$ cat src/rtl/id_ex_reg.sv
// ---------------------------------------------------------------------------
// id_ex_reg
// ID/EX pipeline register for the five-stage MIPS pipeline, with the
// load-use hazard detector that asks the decode stage to stall.
//
// Parameters
//   DATA_W  datapath width (PC+4, register read data, extended immediate)
//   REG_W   register-specifier width
//
// Ports
//   clk, reset            rising-edge clock, synchronous active-high reset
//   stall, flush          hold contents / load a bubble (flush wins)
//   id_*                  decode-stage fields to capture
//   ex_*                  registered copies presented to execute, + ex_valid
//   load_use_haz          combinational stall request to decode
//   perf_bubbles/stalls   event counters, only with IDEX_PERF_EN defined
//
// Build option
//   IDEX_PERF_EN  adds the perf_bubbles / perf_stalls counters and ports.
// ---------------------------------------------------------------------------
module id_ex_reg #(
    parameter int DATA_W = 32,
    parameter int REG_W  = 5
) (
    input  logic              clk,
    input  logic              reset,
    input  logic              stall,
    input  logic              flush,
    input  logic              id_valid,
    input  logic [DATA_W-1:0] id_pc4,
    input  logic [DATA_W-1:0] id_read_rs,
    input  logic [DATA_W-1:0] id_read_rt,
    input  logic [DATA_W-1:0] id_sign_ext,
    input  logic [REG_W-1:0]  id_rs,
    input  logic [REG_W-1:0]  id_rt,
    input  logic [REG_W-1:0]  id_rd,
    input  logic [3:0]        id_alu_op,
    input  logic              id_alu_src,
    input  logic              id_reg_dst,
    input  logic              id_mem_read,
    input  logic              id_mem_write,
    input  logic              id_mem_to_reg,
    input  logic              id_reg_write,
    input  logic              id_branch,
    output logic              ex_valid,
    output logic [DATA_W-1:0] ex_pc4,
    output logic [DATA_W-1:0] ex_read_rs,
    output logic [DATA_W-1:0] ex_read_rt,
    output logic [DATA_W-1:0] ex_sign_ext,
    output logic [REG_W-1:0]  ex_rs,
    output logic [REG_W-1:0]  ex_rt,
    output logic [REG_W-1:0]  ex_rd,
    output logic [3:0]        ex_alu_op,
    output logic              ex_alu_src,
    output logic              ex_reg_dst,
    output logic              ex_mem_read,
    output logic              ex_mem_write,
    output logic              ex_mem_to_reg,
    output logic              ex_reg_write,
    output logic              ex_branch,
    output logic              load_use_haz
`ifdef IDEX_PERF_EN
    ,
    output logic [31:0]       perf_bubbles,
    output logic [31:0]       perf_stalls
`endif
);

    // Reset and flush both produce an all-zero register, so they share a
    // branch; stall simply leaves every register untouched.
    always_ff @(posedge clk) begin
        if (reset || flush) begin
            ex_valid      <= 1'b0;
            ex_pc4        <= '0;
            ex_read_rs    <= '0;
            ex_read_rt    <= '0;
            ex_sign_ext   <= '0;
            ex_rs         <= '0;
            ex_rt         <= '0;
            ex_rd         <= '0;
            ex_alu_op     <= '0;
            ex_alu_src    <= 1'b0;
            ex_reg_dst    <= 1'b0;
            ex_mem_read   <= 1'b0;
            ex_mem_write  <= 1'b0;
            ex_mem_to_reg <= 1'b0;
            ex_reg_write  <= 1'b0;
            ex_branch     <= 1'b0;
        end else if (!stall) begin
            ex_valid      <= id_valid;
            ex_pc4        <= id_pc4;
            ex_read_rs    <= id_read_rs;
            ex_read_rt    <= id_read_rt;
            ex_sign_ext   <= id_sign_ext;
            ex_rs         <= id_rs;
            ex_rt         <= id_rt;
            ex_rd         <= id_rd;
            // An invalid slot still carries its data, but must not carry
            // any control that could cause a side effect downstream.
            ex_alu_op     <= id_valid ? id_alu_op : 4'd0;
            ex_alu_src    <= id_valid & id_alu_src;
            ex_reg_dst    <= id_valid & id_reg_dst;
            ex_mem_read   <= id_valid & id_mem_read;
            ex_mem_write  <= id_valid & id_mem_write;
            ex_mem_to_reg <= id_valid & id_mem_to_reg;
            ex_reg_write  <= id_valid & id_reg_write;
            ex_branch     <= id_valid & id_branch;
        end
    end

    // A load in EX whose destination is a source of the instruction in ID.
    // Register 0 is never a real dependency.
    logic rtNonZero;
    logic srcMatch;

    assign rtNonZero    = (ex_rt != '0);
    assign srcMatch     = (ex_rt == id_rs) || (ex_rt == id_rt);
    assign load_use_haz = ex_valid & ex_mem_read & rtNonZero & srcMatch & id_valid;

`ifdef IDEX_PERF_EN
    // Stall only counts when it actually holds, i.e. no flush this edge.
    always_ff @(posedge clk) begin
        if (reset) begin
            perf_bubbles <= '0;
            perf_stalls  <= '0;
        end else if (flush) begin
            perf_bubbles <= perf_bubbles + 32'd1;
        end else if (stall) begin
            perf_stalls  <= perf_stalls + 32'd1;
        end
    end
`endif

endmodule

$ cat config.mk
export PLATFORM = asap7
export DESIGN_NAME = id_ex_reg
export DESIGN_NICKNAME = d
export VERILOG_FILES = /design/src/rtl/id_ex_reg.sv
export SDC_FILE = /design/constraint.sdc
export NUM_CORES = 1
export LEC_CHECK = 0
export BUFFER_PORTS_ARGS = -buffer_cell BUFx4_ASAP7_75t_R
export CAP_MARGIN = 25
export CORE_MARGIN = 1
export CORE_UTILIZATION = 35
export CORNER = BC
export DETAILED_ROUTE_END_ITERATION = 6
export SLEW_MARGIN = 20
export SYNTH_ARGS = -nofsm -noshare
export SYNTH_HDL_FRONTEND = slang
export SYNTH_SLANG_ARGS = --single-unit
$ cat constraint.sdc
# times in ps, capacitances in fF
create_clock -name clk -period 105 [get_ports clk]
set_input_delay 5.25 -clock clk [delete_from_list [all_inputs] [get_ports clk]]
set_output_delay 5.25 -clock clk [all_outputs]
set_load 1 [all_outputs]
; After elaboration in Yosys (flattened, before gate mapping)
; Cells that the tools add are included.
[totals]
regBits = 155
latch_bits = 0
mem_bits_rw = 0
rom_bits = 0
input_bits = 159
output_inout_bits = 156
elab_cells = 33
n_memories = 0
[classes]
add_sub_neg = 0
n_mul = 0
div = 0
order_cmp = 0
eq_ne = 2
shift = 0
muxes = 1
bitwise = 11
n_reduce_logical = 3
[op_table]
columns = cell, count
row1 = $and 1x1->1, 11
row2 = $eq 5x5->1, 2
row3 = $reduce_bool 5->1, 1
row4 = $mux 4, 1
row5 = $logic_or 1x1->1, 2

; Depth between registers and ports, before layout
; Gate-level depths: netlist of the first run.
[logic_depth]
word_depth = 4
ltp_mapped = 5
ltp_nobuf = 3

; Worst setup path after synthesis of the first run
; No wires, ideal clock.
[synth_path]
kind = reg-to-output
startpoint = register ex_rt[2]
endpoint = output port load_use_haz
t_arrival_ps = 113.9
t_required_ps = 99.8
slack_ps = -14.1
path_stages_with_launch = 4
path_buffers = 0
path_cell_list = DFFHQNx1 > XNOR2x2 > OR5x1 > AOI21x1
[synth_via]
elab_chain_cells = 4
elab_cells_between_ends = 7
cone_classes = eq/ne: 2 / bitwise: 3 / reduce/logical: 2
[synth_rtl]
columns = item, line
row1 = from (decl), 51  ; output logic [REG_W-1:0] ex_rt,
row2 = from (signal assigned), 96  ; ex_rt <= id_rt;
row3 = $reduce_bool 5->1 / $eq 5x5->1 (equally long branches), "116, 117"
row4 = $and 1x1->1 / $logic_or 1x1->1 (equally long branches), "118, 117"
row5 = $and 1x1->1 (*) (2 in a row), 118  ; assign load_use_haz = ex_valid & ex_mem_read & rtNonZero & srcMatch & id_valid;
row6 = to (decl), 61  ; output logic load_use_haz
; Every way passes the cells marked *; elsewhere a longest branch is shown, timed or not.

; Worst setup path after layout of the first run
[layout_path]
startpoint = register ex_rt[1]
endpoint = output port load_use_haz
; The elaborated chain is that of the path after synthesis.

==> results of run 1 <==
-- what timing repair did --
action	CTS	global route
gates resized for setup	161	10
cloned	0	0
setup buffers	24	21
pin swaps	5	5
setup endpoints to repair	156	156
hold buffers	234	90
endpoints found under the hold margin	155	48
-- power breakdown --
| group | total (mW) | leakage (nW) | internal (mW) | switching, mW |
|---|---|---|---|---|
| Sequential | 2.36 | 25.3 | 2.33 | 0.0303 |
| Clock | 2.33 | 5.32 | 1.36 | 0.971 |
| Combinational | 1.20 | 88.3 | 0.809 | 0.387 |
-- worst max-delay path by stage --
| stage | from | endpoint | slack (ps) | cells after the start |
|---|---|---|---|---|
| finish | ex_rt[1] | load_use_haz | -97 | 4 |
| global placement | ex_rt[4] | load_use_haz | -35 | 4 |
| floorplan | ex_rt[4] | load_use_haz | -13 | 3 |
| detailed placement | ex_rt[4] | load_use_haz | -36 | 4 |
| global route | ex_rt[0] | load_use_haz | -102 | 4 |
| CTS | ex_rt[1] | load_use_haz | -99 | 4 |
-- critical path: stages (launching register included) --
cell      delay (ps)
DFFHQNx1          47
XNOR2x2           28
OR5x1             34
AOI21x1           10
BUFx4f            14
-- placed cells by master (no fill, tap or decap) --
cell type	n
CKINVDCx5p33	2
INVx3	5
OR2x4	5
AND5x1	1
BUFx6f	26
AND3x1	11
AND2x2	13
BUFx3	52
OA21x2	12
BUFx24	3
INVx5	1
NOR2x2	1
BUFx4	159
XNOR2x2	10
BUFx4f	150
AOI21x1	1
DFFHQNx1	155
BUFx10	16
OR2x2	138
OR4x1	1
BUFx2	324
OA211x2	143
INVx6	2
INVx2	7
INVx1	149
OR5x1	2
-- stage by stage --
stage,TNS (ps),setup WS (ps),std cells,hold WS [ps]
after floorplan,-13.2,-13.2,702,19.9
after global placement,-2206,-35.3,1108,38.4
after detailed placement,-2295,-35.5,1108,38.7
after CTS,-4020,-99.4,1396,-16.0
after global routing,-4654,-102,1507,0.665
final,-3717,-97.3,1507,2.47
-- kinds of logic after synthesis --
group,Yosys count,synth area share
buf+inv,209,0.131
flops,155,0.490
simple gates,172,0.166
compound gates,156,0.195
xor+xnor,10,0.0174
-- metal layers --
metal	track usage	up-vias	part of all wire
M7	0	-	0
M6	0	0	0
M5	0.0276	2	0.042
M4	0.0622	155	0.14
M3	0.173	585	0.44
M2	0.212	4448	0.38
M1	-	3579	-
-- area by class of cell --
| cell class | count | area (sq um) |
|---|---|---|
| timing repair buffer | 709 | 65.5 |
| inverter | 157 | 7.00 |
| clock buffer | 21 | 4.80 |
| clock inverter | 9 | 1.27 |
| tap | 118 | 3.44 |
| fill | 1210 | 95.9 |
| sequential | 155 | 45.2 |
| multi-input combinational | 338 | 35.0 |
==> impl_metrics.env, run 1 <==
export IMPL_crit_reg2reg_capture="ex_read_rs[18]"
export IMPL_grt_util_all_layers=0.0960
export IMPL_fin_crit_sh=1.93
export IMPL_clock_latency_ps=61
export IMPL_syn_instance_count=702
export IMPL_max_freq_ghz=4.94
export IMPL_die_h_microns=18.2
export IMPL_wl_m3_mm=1.22
export IMPL_grt_pass1_wl_mm=4.03
export IMPL_crit_path_start_kind="register"
export IMPL_synth_warning_count=1
export IMPL_m4_wirelength_microns=387
export IMPL_die_x_microns=18.2
export IMPL_crit_type="register to primary output"
export IMPL_post_drt_via_cell_ratio=5.82
export IMPL_critPathRequiredTime_ps=100
export IMPL_rsz0062_at_grt="yes"
export IMPL_setup_viol=156
export IMPL_hold_violations=0
export IMPL_io_buffers=314
export IMPL_yosys_area_top_type="DFFHQNx1"
export IMPL_cts_root_buf="BUFx4"
export IMPL_drtIter0Drc=189
export IMPL_fp_coreArea_sq_um=258
export IMPL_design_area_sq_um=162
export IMPL_r2r_cells=4
export IMPL_cts_buffer_depth=2
export IMPL_synth_top_area_frac=0.490
export IMPL_synth_ff_type="DFFHQNx1"
export IMPL_post_synth_top_count_cell="INVx1"
export IMPL_row_count=59
export IMPL_peakVddDrop_uv=12900
export IMPL_synthTopCellsByCount="156 x INVx1, 155 x DFFHQNx1, 143 x OA211x2"
export IMPL_syn_nets=861
export IMPL_clock_sinks=155
export IMPL_grt_pass1_vias=8016
export IMPL_ctsHtreeMaxLevel=4
export IMPL_slew_headroom=0.825
export IMPL_tightest_slew_ps=56.1
export IMPL_drcViolationCount=0
export IMPL_synth_area_sq_um=92.2
export IMPL_violations="negative setup slack"
export IMPL_finalWeightedCongestion=0.551
export IMPL_initial_core_util=0.357
export IMPL_ant_nets=0
export IMPL_nNetsFinal=1537
export IMPL_p_leak_nw=119
export IMPL_hold_path_end="ex_reg_dst"
export IMPL_gr_total_overflow=0
export IMPL_status="finished, violations left"
export IMPL_path_max_fanout=4
export IMPL_place_area_sq_um=126
export IMPL_dp_hpwl_mm=1.84
export IMPL_cts_tree="done"
export IMPL_drive_above_1_share=0.770
export IMPL_cap_violations=0
export IMPL_wl_per_cell_microns=1.83
export IMPL_ios=315
export IMPL_utilization=0.628
export IMPL_synthTopCellsByArea="DFFHQNx1 49%, OA211x2 18%, OR2x2 13%, INVx1 7.4%, BUFx2 2.5%"
export IMPL_grt_start_max_net_pins=44
export IMPL_numCtsBuffers=17
export IMPL_dr_pass1_iters=3
export IMPL_hold_depth=4
export IMPL_synth_async_reset_ratio=0
export IMPL_num_antenna_cells=0
export IMPL_cp_arrival_ps=197
export IMPL_power_density_mw_per_mm2=36300
export IMPL_area_delta_synth_final_pct=75.9
export IMPL_final_setup_skew_ps=0
export IMPL_cp_end_kind="primary output"
export IMPL_avgSynthCellArea_sq_um=0.131
export IMPL_holdCritPathClass="primary input to register"
export IMPL_wirelength_m2_mm=1.04
export IMPL_synth_seq_cells=155
export IMPL_synth_cell_type_count=19
export IMPL_die_area_sq_um=332
export IMPL_wl_mm=2.76
export IMPL_clkTransAtPathRegs_ps=13
export IMPL_r2r_setup_slack_ps=8
export IMPL_report_final_slew_viol_count=0
export IMPL_p_total_mw=5.89
export IMPL_r2r_start="ex_read_rs[18]"
export IMPL_via_count=8769
export IMPL_layout_setup_ws_ps=-97.3
export IMPL_hp_start="flush"
export IMPL_yosysSeqAreaShare=0.490
export IMPL_fin_crit_ps=202
No activity file was read; power rests on OpenSTA's default activity.
==> run 2: changes to the inputs <==
clock period = 175 ps   (was 105 ps; I/O delays follow)
==> run 2 against run 1 <==
  * The run still ends with negative setup slack unresolved
  * Cell area shrank 5.2%
  * Clock skew is the same
  * Hold slack lost 0.58 ps
  * Non-clock buffer count shrank 63
  * Sequential power shrank 40%
  * Global-route usage shrank 0.29 points
  * Combinational power shrank 45%
  * Sequential share of layout area grew 1.5 points
  * Power shrank 43%
==> impl_metrics.env, run 2 (synthesized netlist as in run 1, its figures left out) <==
export IMPL_cap_violations=0
export IMPL_crit_path_start_kind="register"
export IMPL_clock_sinks=155
export IMPL_cp_arrival_ps=197
export IMPL_violations="negative setup slack"
export IMPL_mostFrequentLayoutCell="BUFx2"
export IMPL_p_switching_mw=0.864
export IMPL_peakVddDrop_uv=8880
export IMPL_fill_cells=1301
export IMPL_area_delta_synth_final_pct=66.7
export IMPL_slew_headroom=0.660
export IMPL_die_h_microns=18.2
export IMPL_die_x_microns=18.2
export IMPL_critPathRequiredTime_ps=166
export IMPL_drive_above_1_share=0.754
export IMPL_drtIter0Drc=211
export IMPL_num_antenna_cells=0
export IMPL_final_cell_mix="319 x BUFx2, 314 x BUFx4, 156 x INVx1"
export IMPL_fin_crit_ps=206
export IMPL_power_density_mw_per_mm2=21900
export IMPL_wl_mm=2.64
export IMPL_hold_violations=0
export IMPL_initial_core_util=0.357
export IMPL_grt_start_max_net_pins=70
export IMPL_clock_latency_ps=61
export IMPL_wl_per_cell_microns=1.83
export IMPL_slowest_stage="DFFHQNx1"
export IMPL_switching_share=0.257
export IMPL_io_buffers=314
export IMPL_path_max_fanout=4
export IMPL_max_freq_ghz=4.86
export IMPL_r2r_start="ex_mem_read"
export IMPL_critPathLaunch="ex_rt[2]"
export IMPL_holdCritPathClass="primary input to register"
export IMPL_cpPeakStageDelay_ps=47
export IMPL_ios=315
export IMPL_drcViolationCount=0
export IMPL_p_leak_nw=108
export IMPL_dp_hpwl_mm=1.73
export IMPL_clkPwrFrac=0.383
export IMPL_p_total_mw=3.36
export IMPL_hp_start="id_read_rs[17]"
export IMPL_layout_setup_ws_ps=-30.7
export IMPL_final_setup_skew_ps=0
export IMPL_seqPwrFrac=0.421
export IMPL_tightest_slew_ps=109
export IMPL_setup_viol=1
export IMPL_post_drt_via_cell_ratio=5.86
export IMPL_die_area_sq_um=332
export IMPL_utilization=0.595
export IMPL_report_final_slew_viol_count=0
export IMPL_cts_setup_buffers=0
export IMPL_cp_end_kind="primary output"
export IMPL_grt_util_all_layers=0.0931
export IMPL_cts_buffer_depth=2
export IMPL_crit_type="register to primary output"
export IMPL_gr_total_overflow=0
export IMPL_fp_coreArea_sq_um=258
export IMPL_finalWeightedCongestion=0.540
export IMPL_cts_tree="done"
export IMPL_p_int_mw=2.50
export IMPL_row_count=59
export IMPL_via_count=8477
export IMPL_nNetsFinal=1474
export IMPL_status="finished, violations left"
export IMPL_numCtsBuffers=17
export IMPL_r2r_setup_slack_ps=77
export IMPL_path_cells="XNOR2x2 -> OR5x1 -> AOI21x1 -> BUFx4f"
export IMPL_grt_pass1_vias=7767
export IMPL_ctsHtreeMaxLevel=4
export IMPL_fin_crit_sh=1.18
export IMPL_dr_pass1_iters=4
export IMPL_grt_pass1_wl_mm=3.93
export IMPL_clkTransAtPathRegs_ps=13
export IMPL_rsz0062_at_grt="yes"
export IMPL_combPwrFrac=0.197
export IMPL_cts_root_buf="BUFx4"
export IMPL_ant_nets=0
[run 2: cell types whose count changed in the layout (fill, tap and decap cells not counted), moves of 2 or more]
cell	delta
BUFx4	+155
BUFx4f	-149
BUFx3	-45
BUFx6f	-20
INVx1	+7
INVx2	-6
BUFx2	-5
INVx3	-4
INVx6	+3
BUFx24	-2
[run 2: stage by stage]
stage	hold WS, ps	cells	instance area (sq um)	setup TNS, ps	setup slack (ps)
detailed placement	42.1	1096	124	0	30.1
CTS	-12.8	1355	147	-33.8	-33.8
global placement	41.8	1096	124	0	31.3
global route	0.260	1446	154	-37.4	-37.4
finish	1.90	1446	154	-30.7	-30.7
floorplan	23.4	702	92.2	0	52.4
[run 2: final timing paths]
check / to / depth (start not counted)
worst max-delay path: load_use_haz / 4
worst min-delay path: ex_read_rs[17] / 4
worst max register to register: ex_mem_read / 4
worst min register to register: ex_read_rs[19] / 2
[run 2: repair_timing]
action                                  CTS  global route
pin swaps                                 6             1
resized for setup                         1             0
endpoints found under the hold margin   155            53
endpoints found under the setup margin    1             1
hold buffers                            227            91
[run 2: cell type report]
class	instances	area (sq um)	area share
Timing Repair Buffer	646	57.2	0.372
Sequential cell	155	45.2	0.294
Multi-Input combinational cell	338	35.0	0.228
Inverter	157	6.88	0.0448
Clock buffer	19	3.67	0.0239
Tap cell	118	3.44	0.0224
Clock inverter	13	2.32	0.0151
[run 2: worst max-delay path, delay by kind of cell (launching register included)]
family          cells  cell delay (ps)
flops               1               47
compound gates      1               10
buf+inv             1               14
xor+xnor            1               28
simple gates        1               35
[run 2: power by group through the flow]
stage / clock network, mW / registers, mW / logic, mW
3_5_place_dp: 0 / 1.46 / 0.509
2_1_floorplan: 0 / 1.46 / 0.275
4_1_cts: 1.30 / 1.42 / 0.616
3_3_place_gp: 0 / 1.46 / 0.509
5_1_grt: 1.34 / 1.42 / 0.690
6_report: 1.29 / 1.42 / 0.662
[run 2: routing by layer]
metal,wire [microns],vias up,GRT usage
M1,-,3455,-
M6,0,0,0
M4,346,157,0.0570
M2,1050,4310,0.213
M3,1120,555,0.162
M5,130,0,0.0299
M7,0,-,0
==> run 3: changes to the inputs <==
SKIP_CTS_REPAIR_TIMING = 1   (was not set)
clock period = 240 ps   (was 175 ps; I/O delays follow)
==> run 3 against run 2 <==
  * The run now ends clean
  * Sequential power is 27% lower
  * Non-clock buffer count fell by 110
  * Global-route usage decreased by 0.74 points
  * Highest routed layer unchanged
  * Setup slack improved by 56 ps
  * Clock skew did not move
  * First-iteration DRC count rose by 1.9%
  * Critical path depth stayed put
  * Flip-flop and latch count is the same
  * Hold slack worse by 1.3 ps
  * Count of clock-buffer cells in the layout is 3 higher
==> impl_metrics.env, run 3 (synthesized netlist as in run 1, its figures left out) <==
export IMPL_status="completed"
export IMPL_max_freq_ghz=4.66
export IMPL_cts_tree="done"
export IMPL_post_drt_via_cell_ratio=5.94
export IMPL_drive_above_1_share=0.732
export IMPL_dr_pass1_iters=4
export IMPL_rsz0062_at_grt="no"
export IMPL_final_cell_mix="315 x BUFx4, 210 x BUFx2, 156 x INVx1"
export IMPL_initial_core_util=0.357
export IMPL_drtIter0Drc=215
export IMPL_fin_crit_sh=0.894
export IMPL_crit_path_start_kind="register"
export IMPL_dp_hpwl_mm=1.74
export IMPL_clkTransAtPathRegs_ps=13
export IMPL_gr_total_overflow=0
export IMPL_place_area_sq_um=124
export IMPL_drcViolationCount=0
export IMPL_tightest_slew_ps=166
export IMPL_mostFrequentLayoutCell="BUFx4"
export IMPL_peakVddDrop_uv=6080
export IMPL_tns_ps=0
export IMPL_report_final_slew_viol_count=0
export IMPL_path_cells="XNOR2x2 -> OR5x1 -> AOI21x1 -> BUFx4"
export IMPL_timing_hold_ws_ps=0.547
export IMPL_clock_sinks=155
export IMPL_ctsHtreeMaxLevel=4
export IMPL_die_h_microns=18.2
export IMPL_ios=315
export IMPL_clock_latency_ps=61
export IMPL_cts_buffer_depth=2
export IMPL_wl_mm=2.52
export IMPL_hold_violations=0
export IMPL_r2r_start="ex_mem_to_reg"
export IMPL_design_area_sq_um=146
export IMPL_holdCritPathClass="primary input to register"
export IMPL_io_buffers=314
export IMPL_p_leak_nw=104
export IMPL_critPathLaunch="ex_rt[0]"
export IMPL_nNetsFinal=1364
export IMPL_fp_coreArea_sq_um=258
export IMPL_cap_violations=0
export IMPL_fin_crit_ps=214
export IMPL_power_density_mw_per_mm2=17200
export IMPL_path_max_fanout=4
export IMPL_crit_type="register to primary output"
export IMPL_numCtsBuffers=17
export IMPL_grt_pass1_wl_mm=3.55
export IMPL_grt_start_max_net_pins=64
export IMPL_final_setup_skew_ps=0
export IMPL_cp_arrival_ps=203
export IMPL_hp_start="stall"
export IMPL_area_delta_synth_final_pct=58.2
export IMPL_cts_root_buf="BUFx4"
export IMPL_slew_headroom=0.482
export IMPL_cpPeakStageDelay_ps=49
export IMPL_cp_end_kind="primary output"
export IMPL_setup_viol=0
export IMPL_ant_nets=0
export IMPL_grt_pass1_vias=6542
export IMPL_p_total_mw=2.50
export IMPL_die_x_microns=18.2
export IMPL_num_antenna_cells=0
export IMPL_die_area_sq_um=332
export IMPL_wl_per_cell_microns=1.89
export IMPL_critPathRequiredTime_ps=228
export IMPL_row_count=59
export IMPL_via_count=7935
export IMPL_grt_util_all_layers=0.0857
export IMPL_finalWeightedCongestion=0.544
export IMPL_slowest_stage="DFFHQNx1"
==> run 3: area by class of cell <==
class | count | area [sq um]
clock buffers | 22 | 4.67
clock inverters | 10 | 1.94
fillers | 1286 | 112
inverters | 157 | 6.88
multi-input cells | 338 | 35.0
flip-flops and latches | 155 | 45.2
well taps | 118 | 3.44
repair buffers | 536 | 48.8
==> run 3: final timing paths <==
path / endpoint / slack [ps] / depth (start not counted)
setup / recovery: load_use_haz / 26 / 4
hold / removal: ex_pc4[12] / 0.5 / 3
setup reg to reg: ex_mem_to_reg / 146 / 4
hold reg to reg: ex_pc4[8] / 51 / 2
==> run 3: stage by stage <==
step	setup slack, ps	cells	utilization
after floorplan	114	702	-
after global placement	71.4	1095	0.481
after detailed placement	73.1	1095	0.481
after CTS	22.4	1127	0.506
after global routing	18.5	1336	0.565
final	25.5	1336	0.565
==> run 3: per-layer routing <==
metal / routed length [microns] / vias up / GRT usage
M5: 137 / 0 / 0.0352
M4: 330 / 147 / 0.0626
M2: 1040 / 4038 / 0.199
M3: 1010 / 515 / 0.133
M1: - / 3235 / -
M6: 0 / 0 / 0
M7: 0 / - / 0
==> run 3: where the power goes <==
part,switching (mW),internal [mW]
combinational,0.144,0.299
clock,0.446,0.582
sequential,0.0128,1.02
==> run 3: worst max-delay path, delay by kind of cell (launching register included) <==
kind,cells,cell delay [ps]
XOR/XNOR,1,28
AND/OR/NAND/NOR,1,34
buffers and inverters,1,19
AO/OA/AOI/OAI,1,9
flip-flops,1,49
